[src/rtl/aes_pkg.sv]
// Shared AES types and the byte-order helpers used by the ShiftRows datapath.
// Byte i of a 128-bit state sits at [127-8i -: 8], column-major (i = row + 4*col).
package aes_pkg;

    localparam int STATE_W = 128;
    localparam int BYTE_W  = 8;

    typedef logic [BYTE_W-1:0] aes_byte_t;
    typedef aes_byte_t aes_state_t [16];

    typedef enum logic {
        SR_FWD = 1'b0,
        SR_INV = 1'b1
    } sr_mode_e;

    function automatic aes_state_t state_to_bytes(input logic [STATE_W-1:0] s);
        aes_state_t b;
        for (int i = 0; i < 16; i++) begin
            b[i] = s[STATE_W-1-BYTE_W*i -: BYTE_W];
        end
        return b;
    endfunction

    function automatic logic [STATE_W-1:0] bytes_to_state(input aes_state_t b);
        logic [STATE_W-1:0] s;
        s = '0;
        for (int i = 0; i < 16; i++) begin
            s[STATE_W-1-BYTE_W*i -: BYTE_W] = b[i];
        end
        return s;
    endfunction

endpackage

[src/rtl/shift_rows_perm.sv]
// Combinational ShiftRows / InvShiftRows of one 128-bit lane; zero latency, no flow control.
module shift_rows_perm
    import aes_pkg::*;
(
    input  logic [STATE_W-1:0] lane_in,
    input  logic               inverse,
    output logic [STATE_W-1:0] lane_out
);

    sr_mode_e   mode;
    aes_state_t bytes_in;
    aes_state_t bytes_out;

    assign mode = sr_mode_e'(inverse);

    always_comb begin
        bytes_in  = state_to_bytes(lane_in);
        bytes_out = bytes_in;
        // Row r rotates left by r (forward) or right by r (inverse).
        for (int r = 0; r < 4; r++) begin
            for (int c = 0; c < 4; c++) begin
                if (mode == SR_INV) begin
                    bytes_out[r + 4*c] = bytes_in[r + 4*((c - r + 4) % 4)];
                end else begin
                    bytes_out[r + 4*c] = bytes_in[r + 4*((c + r) % 4)];
                end
            end
        end
        lane_out = bytes_to_state(bytes_out);
    end

endmodule

[src/rtl/shift_rows_pipe.sv]
// Elastic PIPE_DEPTH-stage AES ShiftRows/InvShiftRows over LANES states; latency PIPE_DEPTH cycles.
// Backpressure: bubbles collapse, in_ready is combinational from out_ready through the stage chain.
module shift_rows_pipe
    import aes_pkg::*;
#(
    parameter int LANES      = 1,
    parameter int PIPE_DEPTH = 2
) (
    input  logic                               clk,
    input  logic                               rst,
    input  logic                               in_valid,
    output logic                               in_ready,
    input  logic                               in_inverse,
    input  logic [LANES*STATE_W-1:0]           in_state,
    output logic                               out_valid,
    input  logic                               out_ready,
    output logic                               out_inverse,
    output logic [LANES*STATE_W-1:0]           out_state,
    output logic [$clog2(PIPE_DEPTH+1)-1:0]    occupancy
);

    localparam int DATA_W = LANES * STATE_W;
    localparam int OCC_W  = $clog2(PIPE_DEPTH + 1);
    localparam int LAST   = PIPE_DEPTH - 1;

    logic [DATA_W-1:0]     perm_state;
    logic [PIPE_DEPTH-1:0] stage_vld;
    logic [PIPE_DEPTH-1:0] stage_load;
    logic [PIPE_DEPTH-1:0] stage_inv;
    logic [DATA_W-1:0]     stage_dat [PIPE_DEPTH];
    logic                  down_rdy;
    logic [OCC_W-1:0]      occ_q;
    logic                  in_xfer;
    logic                  out_xfer;

    for (genvar l = 0; l < LANES; l++) begin : g_lane
        shift_rows_perm u_perm (
            .lane_in  (in_state[STATE_W*l +: STATE_W]),
            .inverse  (in_inverse),
            .lane_out (perm_state[STATE_W*l +: STATE_W])
        );
    end

    // Walk from the output back: a stage can load if it is empty or its successor can load.
    always_comb begin
        stage_load = '0;
        down_rdy   = out_ready;
        for (int k = PIPE_DEPTH - 1; k >= 0; k--) begin
            stage_load[k] = !stage_vld[k] || down_rdy;
            down_rdy      = stage_load[k];
        end
    end

    for (genvar k = 0; k < PIPE_DEPTH; k++) begin : g_stage
        logic              up_vld;
        logic [DATA_W-1:0] up_dat;
        logic              up_inv;
        logic              vld_q;
        logic [DATA_W-1:0] dat_q;
        logic              inv_q;

        if (k == 0) begin : g_head
            assign up_vld = in_valid;
            assign up_dat = perm_state;
            assign up_inv = in_inverse;
        end else begin : g_body
            assign up_vld = stage_vld[k-1];
            assign up_dat = stage_dat[k-1];
            assign up_inv = stage_inv[k-1];
        end

        // Data only moves with a real beat so an emptied stage keeps its last contents.
        always_ff @(posedge clk or posedge rst) begin
            if (rst) begin
                vld_q <= 1'b0;
                dat_q <= '0;
                inv_q <= 1'b0;
            end else if (stage_load[k]) begin
                vld_q <= up_vld;
                if (up_vld) begin
                    dat_q <= up_dat;
                    inv_q <= up_inv;
                end
            end
        end

        assign stage_vld[k] = vld_q;
        assign stage_dat[k] = dat_q;
        assign stage_inv[k] = inv_q;
    end

    assign in_xfer  = in_valid && in_ready;
    assign out_xfer = out_valid && out_ready;

    always_ff @(posedge clk or posedge rst) begin
        if (rst) begin
            occ_q <= '0;
        end else begin
            case ({in_xfer, out_xfer})
                2'b10:   occ_q <= occ_q + OCC_W'(1);
                2'b01:   occ_q <= occ_q - OCC_W'(1);
                default: occ_q <= occ_q;
            endcase
        end
    end

    assign in_ready    = stage_load[0];
    assign out_valid   = stage_vld[LAST];
    assign out_state   = stage_dat[LAST];
    assign out_inverse = stage_inv[LAST];
    assign occupancy   = occ_q;

endmodule
[config.mk]
export PLATFORM = asap7
export DESIGN_NAME = shift_rows_pipe
export DESIGN_NICKNAME = d
export VERILOG_FILES = /design/src/rtl/aes_pkg.sv /design/src/rtl/shift_rows_perm.sv /design/src/rtl/shift_rows_pipe.sv
export SDC_FILE = /design/constraint.sdc
export NUM_CORES = 1
export LEC_CHECK = 0
export BUFFER_PORTS_ARGS = -buffer_cell BUFx4_ASAP7_75t_R
export CAP_MARGIN = 25
export CORE_UTILIZATION = 50
export CORNER = TC
export CTS_BUF_LIST = BUFx2_ASAP7_75t_R
export DETAILED_ROUTE_END_ITERATION = 8
export GPL_TIMING_DRIVEN = 0
export PLACE_DENSITY = 0.75
export SLEW_MARGIN = 20
export SYNTH_ARGS = -nofsm -noshare
export SYNTH_HDL_FRONTEND = slang
export SYNTH_SLANG_ARGS = --single-unit
[constraint.sdc]
# times in ps, capacitances in fF
create_clock -name clk -period 1026 [get_ports clk]
set_clock_uncertainty 10 [all_clocks]
set_input_delay 102.6 -clock clk [delete_from_list [all_inputs] [get_ports clk]]
set_output_delay 102.6 -clock clk [all_outputs]
set_load 1 [all_outputs]
==> impl_metrics.ini, run 1 <==
[die]
io_pins = 266
die_height_um = 20.51
die-width_um = 20.51
row_count = 68
die-area_um2 = 420.7
coreArea_um2 = 339.1
initial_core_util = 0.5052

[finish]
multiInputGateArea_um2 = 58.83
seqCellArea_um2 = 99.32
layout.nets = 1806
nFillCells = 1833
antenna_cells = 0
syn2layout_area_growth_pct = 29.40
layout-drive-gt1-share = 0.4007
fin_area_um2 = 221.7
finalNonFillerCells = 1838

[power]
powerDensity_mw_per_mm2 = 3555
finalPower_w = 0.0007881
power_leakage_nw = 153.3
ir_drop_mv = 0.8699

[route]
top_layer = M5
wl_mm = 3.856
drt-m2-wl_mm = 1.337
routed-wl-m4_um = 532
wl_m3_mm = 1.757
avgRoutedWirePerCell_um = 2.098
post-route-drc-count = 0
ant_nets = 0
drt_iter0_drc = 253
vias = 12041
vias_per_cell = 6.551
firstDrtPassIters = 4

[placed_design]
dp.final_hpwl_mm = 2.977
port_buffers = 265
placed_area_um2 = 216.2
gp_congestion = 0.5530
dp_cells = 1761

[critical_path]
crit_fanout = 5
critPathArrivalTime_ps = 268
worstSetupStartpointType = flip-flop
end_kind = primary output
path_class = flip-flop to primary output
crit_required_ps = 913

[cts]
cts-root-buf = BUFx2
clk_latency_ps = 98
cts_tree = done
cts_buffer_depth = 3
path_clk_slew_ps = 25
htree_levels = 2
cts_hold_buf = 0
cts.sinks = 262
cts_setup_buffers = 0
post_cts_resized = 0
cts_buffers = 46

[global_routing]
grt_pass1_vias = 11369
grt_max_degree = 49
grt_util_all_layers = 0.1120
grt_pass1_wl_mm = 5.926
grt_remaining_overflow = 0

[logic_synthesis]
avgSynthCellArea_um2 = 0.1567
synthCells = 1093
syn_area_um2 = 171.3
synth_warnings = 1
yosysSeqAreaShare = 0.5797
synth_seq_cells = 262
synth.distinct_cells = 22

[sta]
period_minus_slack_ps = 380.9
tightest_slew_ps = 94.17
fmax_mhz = 2625
hold_violations = 0
slew_violations = 0
final.period_utilization = 0.3712
maxSlewHeadroom = 0.7057
setup_viol = 0
grt_setup_unrepaired = false

[hold_path]
hold_class = input port to flip-flop

[run]
drv_cap = 0

[status]
outcome = finished, final reports clean
## cell type report
type | count | area share
sequential | 262 | 0.4480
multi-input combinational | 593 | 0.2654
timing repair buffer | 271 | 0.1328
tie | 262 | 0.05170
inverter | 168 | 0.03341
buffer | 69 | 0.02598
clock buffer | 69 | 0.02269
tap | 136 | 0.01789
clock inverter | 8 | 0.002105
## cell families (layout without fill, tap and decap cells)
logic type                count (synthesis)  after routing  synth area share
AOI/OAI and AO/OA                       327            327            0.2060
and+or+nand+nor                         264            264            0.1355
DFF                                     262            262            0.5797
buffers and inverters                   237            585           0.07660
xor gates and xnor gates                  2              2          0.001872
other                                     1            262         0.0002553
## sequential cells by signal, indices dropped and copies added (netlist names)
name / count
g_stage.dat_q: 128
out_state: 128
occupancy: 2
g_stage.inv_q: 1
g_stage.vld_q: 1
out_inverse: 1
out_valid: 1
## metrics by stage
stage	utilization	hold slack, ps	setup TNS [ps]	worst slack (ps)
after floorplan	-	48.29	0	190.0
after global placement	0.6304	49.60	-2985	-24.43
after detailed placement	0.6376	50.05	0	680.9
after CTS	0.6538	6.265	0	639.6
after global routing	0.6538	1.656	0	630.6
final	0.6538	12.19	0	645.1
## metal layers
metal  global-route usage  up-vias
M1                      -     4361
M2                 0.2545     6679
M3                 0.2140      799
M4                0.04874      202
M5                0.03845        0
M6                      0        0
M7                      0        -
## path summary, 6_finish.rpt
path,start,endpoint,slack (ps),cells after the start
max,out_valid,in_ready,645,3
min,out_ready,out_valid,12,2
max reg2reg,out_valid,out_state[17],715,6
min reg2reg,g_stage[0].dat_q[1],g_stage[0].dat_q[1],48,1
max in group asynchronous,rst,g_stage[0].dat_q[107],840,4
min in group asynchronous,rst,out_state[25],12,2
## critical path, stage by stage, from the launching register on
cell	delay [ps]
DFFASRHQNx1	84
OR3x1	41
BUFx6f	22
BUFx4	26
## layout by cell type, fill, tap and decap left out, types with 7 or more instances in the layout
cell type,instances
DFFASRHQNx1,262
AOI21x1,65
TIEHIx1,262
NAND2x1,259
BUFx6f,7
OA211x2,64
BUFx4,265
BUFx2,118
INVx1,166
INVx2,9
OA21x2,194
BUFx3,12
## report_power, final
part           switching, W  leakage [nW]  internal, W
Clock              0.000107          5.12    0.0000677
Combinational      0.000107          98.5     0.000133
Sequential        0.0000305          49.7     0.000343
Total              0.000244           153     0.000544
## synth_stat cells
| cell | n | area (µm²) |
|---|---|---|
| BUFx4f | 1 | 0.1166 |
| INVx2 | 1 | 0.05832 |
| BUFx3 | 12 | 1.050 |
| AO22x1 | 1 | 0.1312 |
| AND2x4 | 1 | 0.1458 |
| BUFx6f | 7 | 1.021 |
| XNOR2x2 | 2 | 0.3208 |
| TIEHIx1 | 1 | 0.04374 |
| NOR2x1 | 1 | 0.08748 |
| AND2x2 | 1 | 0.08748 |
| AOI21x1 | 65 | 7.582 |
| AO21x1 | 1 | 0.08748 |
| INVx1 | 167 | 7.305 |
| OA211x2 | 64 | 7.465 |
| OAI21x1 | 1 | 0.1166 |
| OR3x1 | 1 | 0.08748 |
| NAND2x2 | 1 | 0.1458 |
| OA21x2 | 194 | 19.80 |
| BUFx2 | 49 | 3.572 |
| DFFASRHQNx1 | 262 | 99.32 |
| AO32x1 | 1 | 0.1166 |
| NAND2x1 | 259 | 22.66 |
No activity file was read; power rests on OpenSTA's default activity.
==> run 2: changes to the inputs <==
Settings changed: ABC_AREA set to 1, PLACE_DENSITY 0.75 to 0.77.
Clock period 1026 ps to 320 ps, I/O delays scaled along.
==> run 2 against run 1 <==
  * Utilization up 9.7 points
  * Combinational power rose to 3.8 times the previous value
  * Power grew to 3.3 times the previous value
  * Via count up 23%
  * Sequential share of layout area is 5.8 points lower
  * Register-to-register slack worse by 710 ps
  * Critical path depth up 4
  * Sequential power grew to 2.9 times the previous value
  * Largest power group unchanged
==> impl_metrics.ini, run 2 <==
[critical_path]
r2r_end = g_stage[0].dat_q[106]
slowest_delay_ps = 74
reg2reg_slack_ps = 2
cpMaxStageDelayCell = DFFASRHQNx1
cp_cell_sequence = NOR2x1, AOI21x1, BUFx3, BUFx3, NOR2x1, AO21x1, BUFx2
r2r_cells = 7
crit_family = buffers and inverters
end_kind = flip-flop
worstSetupStartpointType = flip-flop
path_class = flip-flop to flip-flop
crit_end = g_stage[0].dat_q[106]
crit_fanout = 10
crit_path_start = out_valid
critPathArrivalTime_ps = 397
cp_num_buf_inv = 3
path_depth = 7
reg2reg_from = out_valid
crit_required_ps = 400

[finish]
seqCellArea_um2 = 99.32
final_cell_mix = 574 x BUFx2, 293 x NOR2x1, 292 x AO21x1
final_common_cell = BUFx2
fin_util = 0.7506
layout.nets = 2341
layout-drive-gt1-share = 0.4077
antenna_cells = 0
multiInputGateArea_um2 = 58.77
nFillCells = 1509
syn2layout_area_growth_pct = 48.14

[sta]
setup_ws_ps = 2.464
tightest_slew_ps = 214.6
slew_violations = 0
maxSlewHeadroom = 0.3293
fin_tns_setup_ps = 0
grt_setup_unrepaired = false
setup_viol = 0
fmax_mhz = 3149
hold_violations = 0
final.period_utilization = 0.9923
period_minus_slack_ps = 317.5

[global_routing]
grt_pass1_wl_mm = 7.123
grt_max_degree = 94
grt_util_all_layers = 0.1305
grt_pass1_vias = 13859
grt_remaining_overflow = 0

[logic_synthesis]
syn_area_um2 = 171.8
ys.flop_type = DFFASRHQNx1
synth_common_cells = 293 x NOR2x1, 292 x AO21x1, 262 x DFFASRHQNx1, 170 x INVx1, 42 x BUFx2
synth_top_area_frac = 0.5781
synth_xor_area_frac = 0.0009335
netlist_top_cells_area = DFFASRHQNx1 58%, NOR2x1 15%, AO21x1 15%
yosysMostFrequentCell = NOR2x1
async_reset_ff_frac = 1.000
synth_seq_cells = 262
synth_area_leader_cell = DFFASRHQNx1
synth.distinct_cells = 15
avgSynthCellArea_um2 = 0.1474
synth_warnings = 1
synthAdderAreaFrac = 0
synth-compound-area-share = 0.1707
synth-simple-area-share = 0.1704
yosysSeqAreaShare = 0.5781
synth_comb_area_leader = compound AO/OA/AOI/OAI gates
synthCells = 1166

[power]
powerDensity_mw_per_mm2 = 10070
p_sw_frac = 0.3312
seqPwrFrac = 0.429
p_comb_frac = 0.351
ir_drop_mv = 2.661
p_int_w = 0.001715
power_frac_clock = 0.220
power_leakage_nw = 171.6
p_switching_w = 0.0008492

[die]
coreArea_um2 = 339.1
die_height_um = 20.54
die-width_um = 20.54
die-area_um2 = 421.8
io_pins = 266
row_count = 68
initial_core_util = 0.5067

[cts]
htree_levels = 2
cts.sinks = 262
cts_buffers = 47
cts_buffer_depth = 3
cts-root-buf = BUFx2
path_clk_slew_ps = 25
clk_latency_ps = 103
cts_tree = done
cts_setup_buffers = 0

[run]
drv_cap = 0

[route]
drt_iter0_drc = 255
vias_per_cell = 6.241
post-route-drc-count = 0
wl_mm = 4.755
firstDrtPassIters = 4
avgRoutedWirePerCell_um = 2.008
ant_nets = 0
vias = 14778

[placed_design]
gp_congestion = 0.5693
dp.final_hpwl_mm = 3.044
pre_cts_ws_ps = 34.82
port_buffers = 264

[hold_path]
hold_class = input port to flip-flop

[status]
outcome = finished, final reports clean
run 2: area by class of cell:
| class | count | area share |
|---|---|---|
| clock buffers | 68 | 0.01948 |
| clock inverters | 5 | 0.001260 |
| multi-input cells | 662 | 0.2309 |
| well taps | 136 | 0.01558 |
| tie cells | 262 | 0.04503 |
| inverters | 170 | 0.02979 |
| plain buffers | 71 | 0.02457 |
| flip-flops and latches | 262 | 0.3902 |
| repair buffers | 732 | 0.2432 |
run 2: how the worst min path moves through the flow:
| stage | startpoint | to | depth (start not counted) |
|---|---|---|---|
| floorplan | in_state[40] | g_stage[0].dat_q[104] | 1 |
| global placement | in_state[79] | g_stage[0].dat_q[15] | 2 |
| detailed placement | rst | out_state[32] | 2 |
| CTS | in_state[74] | g_stage[0].dat_q[10] | 5 |
| global route | in_state[4] | g_stage[0].dat_q[36] | 5 |
| finish | in_state[23] | g_stage[0].dat_q[55] | 6 |
run 2: metrics by stage:
stage | area [µm²] | hold WS [ps] | power [W] | std cells
2_1_floorplan | 183.3 | 29.90 | 0.001572 | 1427
3_3_place_gp | 214.2 | 54.17 | 0.001865 | 1827
3_5_place_dp | 215.2 | 50.92 | 0.001874 | 1829
4_1_cts | 248.3 | -6.729 | 0.002526 | 2283
5_1_grt | 254.5 | 0.1856 | 0.002650 | 2368
6_report | 254.5 | 8.612 | 0.002564 | 2368
run 2: power by group through the flow:
stage | Sequential (W) | Combinational (W) | Clock (W)
6_report | 0.00110 | 0.000901 | 0.000563
3_3_place_gp | 0.00112 | 0.000744 | 0
5_1_grt | 0.00111 | 0.000940 | 0.000602
2_1_floorplan | 0.00111 | 0.000460 | 0
4_1_cts | 0.00110 | 0.000870 | 0.000558
3_5_place_dp | 0.00112 | 0.000754 | 0
run 2: worst min-delay path: stages:
cell	delay [ps]
BUFx2	15
BUFx4	24
INVx1	11
NOR2x1	10
AO21x1	20
AO21x1	20
run 2: cell families (layout without fill, tap and decap cells):
family	after synthesis	after routing
AND/OR/NAND/NOR	333	333
AO/OA/AOI/OAI	328	328
flip-flops	262	262
buffers and inverters	241	1046
other	1	262
XOR/XNOR	1	1
run 2: routing by layer:
metal,GRT usage,share of wire,wire (µm),vias up
M2,0.2852,0.32,1531,7902
M4,0.04398,0.12,590,229
M7,0,0,0,-
M3,0.2709,0.51,2418,1214
M5,0.04128,0.045,214,2
M1,-,-,-,5431
M6,0,0,0,0
run 2: repair_timing:
item	CTS	global route
hold endpoints to repair	226	82
hold buffers	381	85
setup endpoints to repair	0	12
